<file path="src/rtl/sort_result_serializer_if.sv">
// Handshake bundle between the sort unit, the serializer and the byte consumer.
// The slave modport is the serializer's view; master is the surrounding logic.
interface sort_result_serializer_if;
    logic [31:0] in_;
    logic        in_val;
    logic [7:0]  out;
    logic        out_val;
    logic        out_rdy;
    logic        overflow;
    logic        order_err;

    modport master (
        output in_, in_val, out_rdy,
        input  out, out_val, overflow, order_err
    );

    modport slave (
        input  in_, in_val, out_rdy,
        output out, out_val, overflow, order_err
    );
endinterface

</file>
<file path="src/rtl/sort_result_serializer.sv">
// Buffers sorted 4x8-bit words in a DEPTH-entry FIFO and streams them out bytewise, smallest first.
// Optional macro SORT_SERIALIZER_ORDER_CHECK_EN adds a sticky non-decreasing-order check on accepted words.
module sort_result_serializer #(
    parameter int DEPTH = 2
) (
    input logic                     clk,
    input logic                     reset,
    sort_result_serializer_if.slave bus
);
    localparam int AW = $clog2(DEPTH);
    localparam logic [AW:0]   FULL_CNT = (AW+1)'(DEPTH);
    localparam logic [AW:0]   ONE_CNT  = (AW+1)'(1);
    localparam logic [AW-1:0] ONE_PTR  = AW'(1);

    logic [31:0]   r_mem [DEPTH];
    logic [AW-1:0] r_wr_ptr;
    logic [AW-1:0] r_rd_ptr;
    logic [AW:0]   r_count;
    logic [1:0]    r_idx;
    logic          r_overflow;

    logic          w_full;
    logic          w_out_val;
    logic          w_xfer;
    logic          w_pop;
    logic          w_push;
    logic          w_drop;
    logic [31:0]   w_head;
    logic [7:0]    w_byte;

    assign w_full    = (r_count == FULL_CNT);
    assign w_out_val = (r_count != '0);
    assign w_xfer    = w_out_val & bus.out_rdy;
    assign w_pop     = w_xfer & (r_idx == 2'd3);
    // A full FIFO still takes a word when the head's last byte leaves on the same edge.
    assign w_push    = bus.in_val & (~w_full | w_pop);
    assign w_drop    = bus.in_val & w_full & ~w_pop;
    assign w_head    = r_mem[r_rd_ptr];

    always_comb begin
        w_byte = 8'h00;
        if (w_out_val) begin
            case (r_idx)
                2'd0:    w_byte = w_head[31:24];
                2'd1:    w_byte = w_head[23:16];
                2'd2:    w_byte = w_head[15:8];
                default: w_byte = w_head[7:0];
            endcase
        end
    end

    assign bus.out      = w_byte;
    assign bus.out_val  = w_out_val;
    assign bus.overflow = r_overflow;

    // Storage is deliberately left out of reset; count gates everything read from it.
    always_ff @(posedge clk) begin
        if (w_push) begin
            r_mem[r_wr_ptr] <= bus.in_;
        end
    end

    always_ff @(posedge clk or negedge reset) begin
        if (!reset) begin
            r_wr_ptr   <= '0;
            r_rd_ptr   <= '0;
            r_count    <= '0;
            r_idx      <= 2'd0;
            r_overflow <= 1'b0;
        end else begin
            if (w_push) begin
                r_wr_ptr <= r_wr_ptr + ONE_PTR;
            end
            if (w_xfer) begin
                r_idx <= r_idx + 2'd1;
            end
            if (w_pop) begin
                r_rd_ptr <= r_rd_ptr + ONE_PTR;
            end
            case ({w_push, w_pop})
                2'b10:   r_count <= r_count + ONE_CNT;
                2'b01:   r_count <= r_count - ONE_CNT;
                default: r_count <= r_count;
            endcase
            if (w_drop) begin
                r_overflow <= 1'b1;
            end
        end
    end

`ifdef SORT_SERIALIZER_ORDER_CHECK_EN
    logic w_order_bad;
    logic r_order_err;

    assign w_order_bad = ~((bus.in_[31:24] <= bus.in_[23:16]) &&
                           (bus.in_[23:16] <= bus.in_[15:8])  &&
                           (bus.in_[15:8]  <= bus.in_[7:0]));

    always_ff @(posedge clk or negedge reset) begin
        if (!reset) begin
            r_order_err <= 1'b0;
        end else if (w_push && w_order_bad) begin
            r_order_err <= 1'b1;
        end
    end

    assign bus.order_err = r_order_err;
`else
    assign bus.order_err = 1'b0;
`endif

endmodule

</file>
<file path="src/flat_wrapper.sv">
// flat-port wrapper written by rule: the top's interface ports become plain ports
module sort_result_serializer_flat 
#(
    parameter int DEPTH = 2
)
  (clk, reset, bus_in_, bus_in_val, bus_out_rdy, bus_out, bus_out_val, bus_overflow, bus_order_err);
  sort_result_serializer_if bus_i ();
  input logic clk;
  input logic reset;
  input wire logic [$bits(bus_i.in_)-1:0] bus_in_;
  input wire logic [$bits(bus_i.in_val)-1:0] bus_in_val;
  input wire logic [$bits(bus_i.out_rdy)-1:0] bus_out_rdy;
  output wire logic [$bits(bus_i.out)-1:0] bus_out;
  output wire logic [$bits(bus_i.out_val)-1:0] bus_out_val;
  output wire logic [$bits(bus_i.overflow)-1:0] bus_overflow;
  output wire logic [$bits(bus_i.order_err)-1:0] bus_order_err;
  assign bus_i.in_ = bus_in_;
  assign bus_i.in_val = bus_in_val;
  assign bus_i.out_rdy = bus_out_rdy;
  assign bus_out = bus_i.out;
  assign bus_out_val = bus_i.out_val;
  assign bus_overflow = bus_i.overflow;
  assign bus_order_err = bus_i.order_err;
  sort_result_serializer #(.DEPTH(DEPTH)) u_core (.clk(clk), .reset(reset), .bus(bus_i));
endmodule
</file>
<file path="config.mk">
export PLATFORM = asap7
export DESIGN_NAME = sort_result_serializer_flat
export DESIGN_NICKNAME = d
export VERILOG_FILES = /design/src/rtl/sort_result_serializer_if.sv /design/src/rtl/sort_result_serializer.sv /design/src/flat_wrapper.sv
export SDC_FILE = /design/constraint.sdc
export NUM_CORES = 1
export LEC_CHECK = 0
export ABC_CLOCK_PERIOD_IN_PS = 290
export BUFFER_PORTS_ARGS = -buffer_cell BUFx3_ASAP7_75t_R
export CORE_MARGIN = 1
export CORE_UTILIZATION = 35
export CORNER = TC
export DETAILED_ROUTE_END_ITERATION = 12
export PLACE_DENSITY = 0.52
export SYNTH_ARGS = -nofsm -noshare
export SYNTH_HDL_FRONTEND = slang
export SYNTH_SLANG_ARGS = --single-unit
</file>
<file path="constraint.sdc">
# times in ps, capacitances in fF
create_clock -name clk -period 290 [get_ports clk]
set_input_delay 29 -clock clk [delete_from_list [all_inputs] [get_ports clk]]
set_output_delay 29 -clock clk [all_outputs]
set_load 2 [all_outputs]
</file>
Word-level counts from Yosys, hierarchy flattened
Memories as Yosys holds them, arrays and structs flattened.
Cells that the tools add are included.

storage, ports and cells
  bits in registers = 7
  bits in writable memories = 64
  output and inout port bits = 11
  word-level logic and storage cells = 33
  memories = 1

memories
  name          words  width  rd ports  clocked after Yosys merged registers in  write ports  line                          text
  u_core.r_mem  2      32     1         0                                        1            sort_result_serializer.sv:15  logic [31:0] r_mem [DEPTH];

cells by class
  add/subtract/negate cells = 5
  eq/ne operators = 6
  muxes and demuxes = 5
  bitwise logic cells = 8
  reduce and logical (&&, ||, !) cells = 3

operator list
  cell                                                                    number
  8-bit case mux with 3 select lines                                      1
  2-bit equality test (second input constant)                             4
  8-bit two-way mux                                                       1
  1-bit bitwise AND                                                       5
  2-bit by 1-bit adder with 2-bit output (second input constant)          2
  2-bit by 1-bit equality test with 1-bit output (second input constant)  2
  2-bit case mux with 2 select lines                                      1
  2-bit nonzero test                                                      2
  1-bit adder (second input constant)                                     2
  2-bit zero test                                                         1
  1-bit two-way mux                                                       2
  1-bit NOT                                                               2
  2-bit by 1-bit subtractor with 2-bit output (second input constant)     1
  1-bit bitwise OR                                                        1

Longest topological paths before layout
Gate-level depths: netlist of run 1.

  depth after elaboration = 7
  gate-level depth with buffers = 7

Least setup slack after synthesis of run 1
No wires, ideal clock.

  path type = register to output
  start = reg u_core.r_rd_ptr
  end = out bus_out[3]
  data arrival time = 222.4 ps
  path slack = 38.6 ps
  stages on the path, launching flop included = 7
  path buffers = 2
  cell sequence = DFFASRHQNx1 > INVx1 > BUFx3 > BUFx3 > NAND2x1 > AO33x2 > OA21x2

between the ends
  cells in the longest elaborated chain, start to end = 3

ends and longest elaborated chain
  what                                line                          text
  from (decl)                         sort_result_serializer.sv:17  logic [AW-1:0] r_rd_ptr;
  from (signal assigned)              sort_result_serializer.sv:78  r_rd_ptr <= r_rd_ptr + ONE_PTR;
  memory 2 x 32 bit                   n/a
  8-bit case mux with 3 select lines  sort_result_serializer.sv:43  case (r_idx)
  8-bit two-way mux                   sort_result_serializer.sv:42  if (w_out_val) begin
  to (decl)                           flat_wrapper.sv:13            output wire logic [$bits(bus_i.out)-1:0] bus_out;

No other way between the ends.

Worst setup path in the final report of run 1
Same ends and word-level chain as after synthesis.

==> results of run 1 <==
final cells by class:
type,count,area [sq um],area share (%)
Multi-Input combinational cell,245,27.25,41.01
Sequential cell,71,21.32,32.08
Timing Repair Buffer,142,12.52,18.85
Tap cell,90,2.624,3.950
Clock buffer,13,1.648,2.480
Inverter,10,0.4811,0.7242
Tie cell,8,0.3499,0.5267
Clock inverter,3,0.2479,0.3731
registers in the layout, summed over array words and instances, names as in the netlist:
register             cells
u_core.r_count           2
u_core.r_wr_ptr          1
u_core.r_rd_ptr          1
u_core.r_mem            64
u_core.bus.overflow      1
u_core.r_idx             2
kinds of logic (layout without fill, tap and decap cells):
logic type / count (synthesis) / in the layout / synth area share [%]
AO/OA/AOI/OAI: 97 / 97 / 25.55
XOR/XNOR: 3 / 3 / 0.9126
other: 2 / 8 / 0.1659
AND/OR/NAND/NOR: 145 / 145 / 24.23
flip-flops: 71 / 71 / 40.43
buffers and inverters: 42 / 168 / 8.711
worst max-delay path, delay by kind of cell (launching register included):
| family | cells | cell delay (ps) |
|---|---|---|
| flops | 1 | 69 |
| compound gates | 2 | 66 |
| buf+inv | 2 | 57 |
| simple gates | 1 | 18 |
per-layer routing:
metal / global-route usage, % / vias up
M3: 15.18 / 169
M7: 0 / -
M2: 17.04 / 2181
M5: 2.770 / 2
M6: 0 / 0
M4: 2.122 / 37
M1: - / 1507
what timing repair did:
| item | CTS | global route |
|---|---|---|
| pin swaps | 2 | 6 |
| setup buffers | 5 | 1 |
| gates cloned | 0 | 3 |
| endpoints found under the hold margin | 72 | 10 |
| resized for setup | 13 | 23 |
| setup endpoints to repair | 8 | 20 |
| hold buffers | 64 | 7 |
final timing paths:
| path | slack, ps | startpoint | cells past startpoint | to |
|---|---|---|---|---|
| max | -29 | u_core.r_rd_ptr$_DFFE_PN0P_ | 5 | bus_out[3] |
| min | 2 | bus_in_[8] | 4 | u_core.r_mem[1][8]$_DFFE_PP_ |
| max reg2reg | -8 | u_core.r_idx[0]$_DFFE_PN0P_ | 7 | u_core.r_wr_ptr$_DFFE_PN0P_ |
| min reg2reg | 52 | u_core.r_mem[1][6]$_DFFE_PP_ | 1 | u_core.r_mem[1][6]$_DFFE_PP_ |
| max in group asynchronous | 252 | reset | 5 | u_core.r_idx[0]$_DFFE_PN0P_ |
| min in group asynchronous | 19 | reset | 5 | u_core.bus.overflow$_DFFE_PN0P_ |
layout by cell type, fill, tap and decap left out:
master and count:
OAI22x1 64, AND3x4 2, AOI21x1 1, NAND2x2 2, AO221x1 1, NOR2x2 1
TIEHIx1 7, DFFASRHQNx1 7, INVx2 3, AND3x1 3, OR3x1 4, AND2x2 4
BUFx4 9, AND2x4 3, OA21x2 8, OA211x2 3, BUFx2 71, INVx5 1
BUFx3 59, INVx3 2, AO211x2 1, NOR2x1 1, INVx1 7, TIELOx1 1
BUFx4f 2, OR4x1 2, AO21x1 5, BUFx6f 6, OR2x2 1, XNOR2x2 3
BUFx12f 1, NAND2x1 122, BUFx10 6, DFFHQNx1 64, BUFx16f 1, AO33x2 14
stage by stage:
stage / setup TNS (ps) / util, % / worst slack, ps / cell area (sq um)
after floorplan: 0 / - / 38.64 / 52.98
after global placement: 0 / 38.60 / 23.93 / 57.24
after detailed placement: 0 / 38.60 / 21.49 / 57.24
after CTS: -189.0 / 43.58 / -24.93 / 64.62
after global routing: -320.0 / 44.81 / -36.60 / 66.44
final: -211.2 / 44.81 / -28.93 / 66.44
power by group:
group | internal (mW) | leakage, nW | total, mW | switching (mW)
Sequential | 0.554 | 16.0 | 0.686 | 0.132
Clock | 0.110 | 2.41 | 0.221 | 0.111
Combinational | 0.456 | 33.8 | 0.959 | 0.504
Total | 1.12 | 52.2 | 1.87 | 0.747
==> metrics.md, run 1 <==
| Metric | Value |
|---|---|
| Outcome | `finished with violations` |
| Failing checks | `negative setup slack` |
| Top cells by area, synth | `DFFHQNx1, NAND2x1, OAI22x1, DFFASRHQNx1, AO33x2` |
| First-pass GRT wire length | `1926 microns` |
| CTS tree | `done` |
| Placed cells | `486` |
| Final Hold Viols | `0` |
| Post-Syn Instances | `360` |
| Req. time, crit path | `261 ps` |
| 1st-iter DRT viols | `89` |
| Largest net degree at the start of global routing | `41` |
| I/O pin cnt | `47` |
| Clk pin slew, worst setup/hold paths | `23 ps` |
| Leakage power | `52.23 nW` |
| Most frequent cell after synthesis | `NAND2x1` |
| Final period util | `110.0%` |
| Post-layout net count | `523` |
| GPL Wtd Cong | `0.5245` |
| Largest stage delay on the critical path | `69 ps` |
| RSZ-0062 raised after global routing | `true` |
| Overflow after GRT | `0` |
| Synth async-reset ratio | `9.859%` |
| Slowest-stage cell, CP | `DFFASRHQNx1` |
| Worst-margin pin slew | `171.5 ps` |
| Initial core utilization | `35.56%` |
| # port buffers | `45` |
| Syn. warnings | `1` |
| Yosys cell types | `26` |
| Core area | `148.3 sq um` |
| Fraction of layout cells with a size suffix above 1 | `41.26%` |
| Hold crit path type | `primary input to register` |
| M4 wire length | `81 microns` |
| Die area | `203.7 sq um` |
| Layout filler cell count | `795` |
| Drt via density | `6.694` |
| Max rail drop VDD | `5.496 mV` |
| Row count | `45` |
| Total track usage | `7.627%` |
| Ys flop type | `DFFHQNx1` |
| Synth Register Bits | `71` |
| Ant diodes | `0` |
| Vias in the first global route | `3704` |
| Num CTS Buffers | `9` |
| 1st-pass router iterations | `4` |
| Commonest cells post-synth | `NAND2x1, DFFHQNx1, OAI22x1` |
| Tmin final | `318.9 ps` |
| Max_slew headroom | `46.42%` |
| Cell Count, Final, Fillers Out | `582` |
| Die Wd | `14.27 microns` |
| Final setup fails | `9` |
| PwrDens | `28100 mW/mm^2` |
| Avg WL per Cell | `2.187 microns` |
| Crit Path Class | `register to primary output` |
| Biggest area consumer among synthesized cells | `DFFHQNx1` |
| Max cap viols | `0` |
| Crit path cell chain | `BUFx10 > NAND2x1 > AO33x2 > OA21x2 > BUFx3` |
| M3 WL post-DR | `620 microns` |
| Fin worst setup slack | `-28.93 ps` |
| Remaining antenna violation count | `0` |
| Largest fanout on the critical path | `30` |
| Post-Synthesis Mean Instance Area | `0.1464 sq um` |
| FMAX | `3135 MHz` |
| Root Driver | `BUFx4` |
| CTS Buffer Depth | `2` |
| Worst Hold Slack | `2.419 ps` |
| Worst path arrival time | `290 ps` |
| Worst Setup End Kind | `primary output` |
| Synthesized area | `52.72 sq um` |
| Residual DRC | `0` |
| Slew Viols, Final | `0` |
| Power Total | `1.867 mW` |
| Drt total wl | `1273 microns` |
| H-tree depth | `3` |
| Area Growth Syn to Fin | `26.02%` |
| Die Y-Extent | `14.27 microns` |
| Post-synth top area share | `35.40%` |
| Dpl hpwl | `809.4 microns` |
| Clk Latency, worst-skew pair | `64 ps` |
| Critical Path Source Type | `register` |
| CTS sink count | `71` |
| Seq/Total Area, Yosys | `40.43%` |
| Worst Skew | `3.645 ps` |
| M2 wire length | `529 microns` |
| Vias | `3896` |
(Power assumes the default switching activity.)
==> inputs of run 2 (changes only) <==
- SETUP_SLACK_MARGIN: unset -> 5.0
==> run 2 against run 1 <==
  * The flow still finishes with violations (negative setup slack)
  * Critical path depth increased by 1
  * Sequential power about the same
  * Count of clock-buffer cells in the layout unchanged
  * Clock skew about the same
  * Clock power about the same
  * Core utilization increased by 0.85 points
  * Critical endpoint is now bus_out[4]
==> metrics.md, run 2 (synthesized netlist as in run 1, its figures left out) <==
| Metric | Value |
|---|---|
| Clk Latency, worst-skew pair | `64 ps (about the same)` |
| Cell Count, Final, Fillers Out | `586 (+0.69%)` |
| Die area | `203.7 sq um (unchanged)` |
| Commonest non-fill, non-tap cells in the layout | `NAND2x1, BUFx2, OAI22x1, DFFHQNx1, BUFx3` |
| Overflow after GRT | `0 (unchanged)` |
| Top flop regs | `u_core.r_mem x64, u_core.r_count x2, u_core.r_idx x2` |
| CTS tree | `done` |
| Residual DRC | `0 (unchanged)` |
| Core area | `148.3 sq um (unchanged)` |
| Power Total | `1.898 mW (+1.7%)` |
| RSZ-0062 raised after global routing | `true` |
| Row count | `45 (unchanged)` |
| Max rail drop VDD | `5.575 mV (+1.4%)` |
| Fin worst setup slack | `-24.60 ps (+4.336 ps)` |
| Worst path arrival time | `286 ps (-4 ps)` |
| Worst Hold Slack | `2.519 ps (+0.09997 ps)` |
| CP Launch Point | `u_core.r_rd_ptr$_DFFE_PN0P_` |
| Req. time, crit path | `261 ps (about the same)` |
| 1st-pass router iterations | `4 (unchanged)` |
| Biggest register | `u_core.r_mem` |
| M2 wire length | `541 microns (+2.3%)` |
| Largest fanout on the critical path | `14 (-53%)` |
| Clock share of power | `11.6% (-0.2 points)` |
| H-tree depth | `3 (unchanged)` |
| Hold_sp | `bus_in_[8]` |
| Drt total wl | `1302 microns (+2.3%)` |
| Dpl hpwl | `809.4 microns (unchanged)` |
| Remaining antenna violation count | `0 (unchanged)` |
| Clk pin slew, worst setup/hold paths | `23 ps (about the same)` |
| Commonest non-fill, non-tap cell in the layout | `NAND2x1` |
| FMAX | `3179 MHz (+1.4%)` |
| Leakage power | `54.38 nW (+4.1%)` |
| Vias | `3948 (+1.3%)` |
| Final period util | `108.5% (-1.5 points)` |
| Initial core utilization | `35.56% (unchanged)` |
| First-pass GRT wire length | `1926 microns (unchanged)` |
| Setup TNS | `-191.0 ps (+20.22 ps)` |
| Area Growth Syn to Fin | `28.40%` |
| Failing checks | `negative setup slack` |
| Post-layout net count | `527 (+0.76%)` |
| Num CTS Buffers | `9 (unchanged)` |
| Worst Skew | `3.675 ps (+0.03031 ps)` |
| Worst-margin pin slew | `175.9 ps (+4.420 ps)` |
| Max cap viols | `0 (unchanged)` |
| M4 wire length | `88 microns (+8.6%)` |
| Avg WL per Cell | `2.222 microns (+1.6%)` |
| Crit Path Class | `register to primary output` |
| Switching component of the power | `0.7554 mW (+1.1%)` |
| Critical Path Source Type | `register` |
| Largest net degree at the start of global routing | `41 (unchanged)` |
| Comb power frac | `52.2% (+0.8 points)` |
| Worst Setup End Kind | `primary output` |
| Outcome | `finished with violations` |
| CTS sink count | `71 (unchanged)` |
| Die Y-Extent | `14.27 microns (unchanged)` |
| # port buffers | `45 (unchanged)` |
| Drt via density | `6.737 (+0.64%)` |
| Root Driver | `BUFx4` |
| Int Pwr | `1.143 mW (+2.0%)` |
| GPL Wtd Cong | `0.5245 (unchanged)` |
| Slew Viols, Final | `0 (unchanged)` |
| Net Sw Frac | `39.80% (-0.22 points)` |
| CTS Buffer Depth | `2 (unchanged)` |
| Final setup fails | `14 (+5)` |
| Hold crit path type | `primary input to register` |
| Fraction of layout cells with a size suffix above 1 | `41.73% (+0.47 points)` |
| Final Hold Viols | `0 (unchanged)` |
| Tmin final | `314.6 ps (-4.336 ps)` |
| Max_slew headroom | `45.04% (-1.4 points)` |
| R2r startpoint | `u_core.r_idx[0]$_DFFE_PN0P_` |
| Ant diodes | `0 (unchanged)` |
| Layout filler cell count | `792 (-0.38%)` |
| Die Wd | `14.27 microns (unchanged)` |
| Max reg flops | `64 (unchanged)` |
| I/O pin cnt | `47 (unchanged)` |
| Fin area | `67.69 sq um (+1.9%)` |
| M3 WL post-DR | `631 microns (+1.8%)` |
| Sequential power share | `36.2% (-0.6 points)` |
| PwrDens | `28040 mW/mm^2 (-0.21%)` |
| Post-DP Area | `57.24 sq um (unchanged)` |
| 1st-iter DRT viols | `86 (-3.4%)` |
| Placed cells | `486 (unchanged)` |
| Total track usage | `7.627% (unchanged)` |
| Vias in the first global route | `3704 (unchanged)` |
run 2: changes by cell type in the layout (fill, tap and decap cells not counted), sizes merged:
| cell | delta |
|---|---|
| BUF | +4 |
run 2: per-layer routing:
layer / vias to the layer above / track usage [%]
M7: - / 0
M6: 0 / 0
M5: 2 / 2.770
M4: 37 / 2.122
M3: 183 / 15.18
M2: 2211 / 17.04
M1: 1515 / -
run 2: worst paths after layout:
| check | to | slack [ps] | depth (start not counted) |
|---|---|---|---|
| setup / recovery | bus_out[4] | -25 | 6 |
| hold / removal | u_core.r_mem[1][8]$_DFFE_PP_ | 3 | 4 |
| setup reg to reg | u_core.r_wr_ptr$_DFFE_PN0P_ | -3 | 7 |
| hold reg to reg | u_core.r_mem[1][30]$_DFFE_PP_ | 51 | 1 |
| max in group asynchronous | u_core.r_idx[0]$_DFFE_PN0P_ | 252 | 5 |
| min in group asynchronous | u_core.bus.overflow$_DFFE_PN0P_ | 19 | 5 |
run 2: area by class of cell:
class / instances / area, sq um / area share [%]
Tap cell: 90 / 2.624 / 3.877
Inverter: 10 / 0.4811 / 0.7107
Clock inverter: 3 / 0.2479 / 0.3661
Clock buffer: 13 / 1.648 / 2.434
Timing Repair Buffer: 146 / 13.78 / 20.35
Multi-Input combinational cell: 245 / 27.25 / 40.25
Sequential cell: 71 / 21.32 / 31.49
Tie cell: 8 / 0.3499 / 0.5169
run 2: critical path, cell delays in order, from the launching register on:
cell and delay, ps:
DFFASRHQNx1 71, INVx2 18, BUFx6f 27, NAND2x1 14, AO33x2 43, OA21x2 25
BUFx3 19
run 2: through the flow:
step | util, % | setup WS [ps]
2_1_floorplan | - | 38.64
3_3_place_gp | 38.60 | 23.93
3_5_place_dp | 38.60 | 21.49
4_1_cts | 43.58 | -24.93
5_1_grt | 45.65 | -36.62
6_report | 45.65 | -24.60
run 2: timing repair:
item | in CTS | in global routing
endpoints found under the hold margin | 72 | 11
pin swaps | 2 | 12
gates resized for setup | 13 | 37
gates cloned | 0 | 6
hold buffers | 64 | 7
setup buffers | 5 | 2
endpoints found under the setup margin | 8 | 40
run 2: power by group through the flow:
stage,Sequential (mW),Clock (mW),Combinational (mW)
after global routing,0.698,0.232,1.03
after CTS,0.687,0.222,0.926
after global placement,0.704,0,0.872
after floorplan,0.680,0,0.767
after detailed placement,0.705,0,0.872
final,0.687,0.221,0.990
==> inputs of run 3 (changes only) <==
- ABC_CLOCK_PERIOD_IN_PS: 290 -> 378
- HOLD_SLACK_MARGIN: unset -> 6.0
- clock period: 290 -> 378 ps (I/O delays scaled with it)
==> run 3 against run 2 <==
  * The run now ends clean
  * Largest power group unchanged
  * Sequential power is 23% lower
  * Critical path type unchanged
  * First-iteration DRC count is 5.8% lower
  * Core utilization is 4.3 points lower
==> metrics.md, run 3 (synthesized netlist as in run 1, its figures left out) <==
| Metric | Value |
|---|---|
| GPL Wtd Cong | `0.5318 (+1.4%)` |
| Commonest non-fill, non-tap cells in the layout | `NAND2x1, OAI22x1, DFFHQNx1` |
| Worst path arrival time | `306 ps (+21 ps)` |
| Max cap viols | `0 (unchanged)` |
| Placed cells | `485 (-0.21%)` |
| CTS Buffer Depth | `2 (unchanged)` |
| Leakage power | `45.81 nW (-16%)` |
| Crit path buffers/inverters | `3 (unchanged)` |
| Net Sw Frac | `40.44% (+0.64 points)` |
| Setup TNS | `0 ps (+191.0 ps)` |
| Largest fanout on the critical path | `10 (-4)` |
| Outcome | `finished clean` |
| Comb power frac | `50.0% (-2.2 points)` |
| Row count | `45 (unchanged)` |
| FMAX | `2906 MHz` |
| Die Y-Extent | `14.27 microns (unchanged)` |
| Fin worst setup slack | `33.84 ps (+58.44 ps)` |
| Hold crit path type | `primary input to register` |
| Drt via density | `6.717 (-0.29%)` |
| Sequential power share | `39.3% (+3.1 points)` |
| 1st-iter DRT viols | `81 (-5.8%)` |
| Drt total wl | `1176 microns (-9.7%)` |
| H-tree depth | `3 (unchanged)` |
| Dpl hpwl | `809 microns (about the same)` |
| Crit Path Class | `register to primary output` |
| Largest net degree at the start of global routing | `34 (-17%)` |
| I/O pin cnt | `47 (unchanged)` |
| Worst slack at placement | `72.24 ps (+50.75 ps)` |
| Final period util | `91.05%` |
| Critical Path Source Type | `register` |
| Top flop regs | `u_core.r_mem x64, u_core.r_count x2, u_core.r_idx x2` |
| Largest stage delay on the critical path | `69 ps (-2 ps)` |
| RSZ-0062 raised after global routing | `false` |
| Slew Viols, Final | `0 (unchanged)` |
| Max reg flops | `64 (unchanged)` |
| Clk pin slew, worst setup/hold paths | `22 ps (about the same)` |
| Area Growth Syn to Fin | `16.40%` |
| Final setup fails | `0 (-14)` |
| Worst Setup End Kind | `primary output` |
| Post-layout net count | `480 (-8.9%)` |
| Total track usage | `7.217% (-0.41 points)` |
| Cell Count, Final, Fillers Out | `538 (-8.2%)` |
| Slowest-stage cell, CP | `DFFASRHQNx1` |
| Initial core utilization | `35.56% (unchanged)` |
| Max rail drop VDD | `5.385 mV (-3.4%)` |
| Worst-margin pin slew | `135.1 ps (-40.73 ps)` |
| Vias in the first global route | `3557 (-4.0%)` |
| Post-layout util | `41.39% (-4.3 points)` |
| Biggest register | `u_core.r_mem` |
| Worst Skew | `4.118 ps (+0.4426 ps)` |
| CTS resizes | `0 (-13)` |
| Residual DRC | `0 (unchanged)` |
| Crit path cell chain | `BUFx3 > INVx1 > AND2x2 > AO33x2 > OA21x2 > BUFx3` |
| Num CTS Buffers | `9 (unchanged)` |
| First-pass GRT wire length | `1831 microns (-4.9%)` |
| Crit path max-delay family | `compound AO/OA/AOI/OAI gates` |
| # port buffers | `45 (unchanged)` |
| Fraction of layout cells with a size suffix above 1 | `34.15% (-7.6 points)` |
| Remaining antenna violation count | `0 (unchanged)` |
| CTS tree | `done` |
| Overflow after GRT | `0 (unchanged)` |
| Root Driver | `BUFx4` |
| CTS sink count | `71 (unchanged)` |
| Core area | `148.3 sq um (unchanged)` |
| Tmin final | `344.2 ps` |
| Commonest non-fill, non-tap cell in the layout | `NAND2x1` |
| Switching component of the power | `0.5426 mW (-28%)` |
| Req. time, crit path | `340 ps (+79 ps)` |
| Avg WL per Cell | `2.186 microns (-1.6%)` |
| Ant diodes | `0 (unchanged)` |
| Die area | `203.7 sq um (unchanged)` |
| 1st-pass router iterations | `4 (unchanged)` |
| CP dominant cell by count | `BUFx3` |
| Die Wd | `14.27 microns (unchanged)` |
| PwrDens | `21870 mW/mm^2 (-22%)` |
| Clk Latency, worst-skew pair | `63 ps (about the same)` |
| Vias | `3614 (-8.5%)` |
| Int Pwr | `0.7992 mW (-30%)` |
| Final Hold Viols | `0 (unchanged)` |
| Max_slew headroom | `57.77% (+13 points)` |
| Clock share of power | `10.7% (-0.9 points)` |
[run 3: cell types whose count changed in the layout (fill, tap and decap cells not counted), moves of 3 or more]
cell,delta
AND2x4,-3
BUFx2,-31
BUFx12f,-6
AND2x2,+3
BUFx10,-5
[run 3: area by class of cell]
| class | count | area (sq um) |
|---|---|---|
| fill | 746 | 86.91 |
| multi-input combinational | 245 | 26.73 |
| sequential | 71 | 21.32 |
| timing repair buffer | 99 | 8.369 |
| tap | 90 | 2.624 |
| clock buffer | 15 | 1.531 |
| inverter | 10 | 0.4520 |
| tie | 8 | 0.3499 |
[run 3: through the flow]
stage               power [mW]  hold WS [ps]  cell area [sq um]
global placement         1.200         33.96              57.04
finish                   1.342         11.46              61.37
detailed placement       1.202         33.97              57.04
global route             1.393         6.928              61.37
CTS                      1.346         9.215              61.19
floorplan                1.110         16.64              52.98
[run 3: timing repair]
| action | CTS | global route |
|---|---|---|
| setup buffers | 0 | 2 |
| hold buffers | 36 | 0 |
| endpoints found under the setup margin | 0 | 7 |
| endpoints found under the hold margin | 72 | 0 |
[run 3: path summary, 6_finish.rpt]
kind,startpoint,slack [ps],depth (start not counted),endpoint
max reg2reg,u_core.r_idx[0]$_DFFE_PN0P_,68,6,u_core.r_mem[0][17]$_DFFE_PP_
max,u_core.r_idx[1]$_DFFE_PN0P_,34,6,bus_out[2]
min,bus_in_[31],11,4,u_core.r_mem[1][31]$_DFFE_PP_
min reg2reg,u_core.r_mem[1][30]$_DFFE_PP_,53,1,u_core.r_mem[1][30]$_DFFE_PP_
max in group asynchronous,reset,348,4,u_core.r_idx[1]$_DFFE_PN0P_
min in group asynchronous,reset,13,4,u_core.r_count[1]$_DFFE_PN0P_
[run 3: worst reg2reg max path: stages (launching register included)]
cell and delay [ps]:
DFFASRHQNx1 76, BUFx3 34, NOR2x2 25, AO211x2 39, AND3x1 68, BUFx3 46, OAI22x1 16
[run 3: per-layer routing]
| metal | share of wire (%) | global-route usage [%] | wire [microns] | vias to the layer above |
|---|---|---|---|---|
| M1 | - | - | - | 1420 |
| M5 | 3.5 | 2.770 | 41 | 3 |
| M7 | 0 | 0 | 0 | - |
| M6 | 0 | 0 | 0 | 2 |
| M4 | 6.4 | 1.874 | 75 | 36 |
| M3 | 49 | 14.31 | 571 | 161 |
| M2 | 41 | 16.18 | 487 | 1992 |
[run 3: power by group through the flow]
stage / sequential [mW] / combinational, mW / clock (mW)
finish: 0.527 / 0.671 / 0.143
floorplan: 0.522 / 0.588 / 0
global route: 0.535 / 0.705 / 0.153
CTS: 0.531 / 0.669 / 0.145
global placement: 0.541 / 0.659 / 0
detailed placement: 0.542 / 0.660 / 0
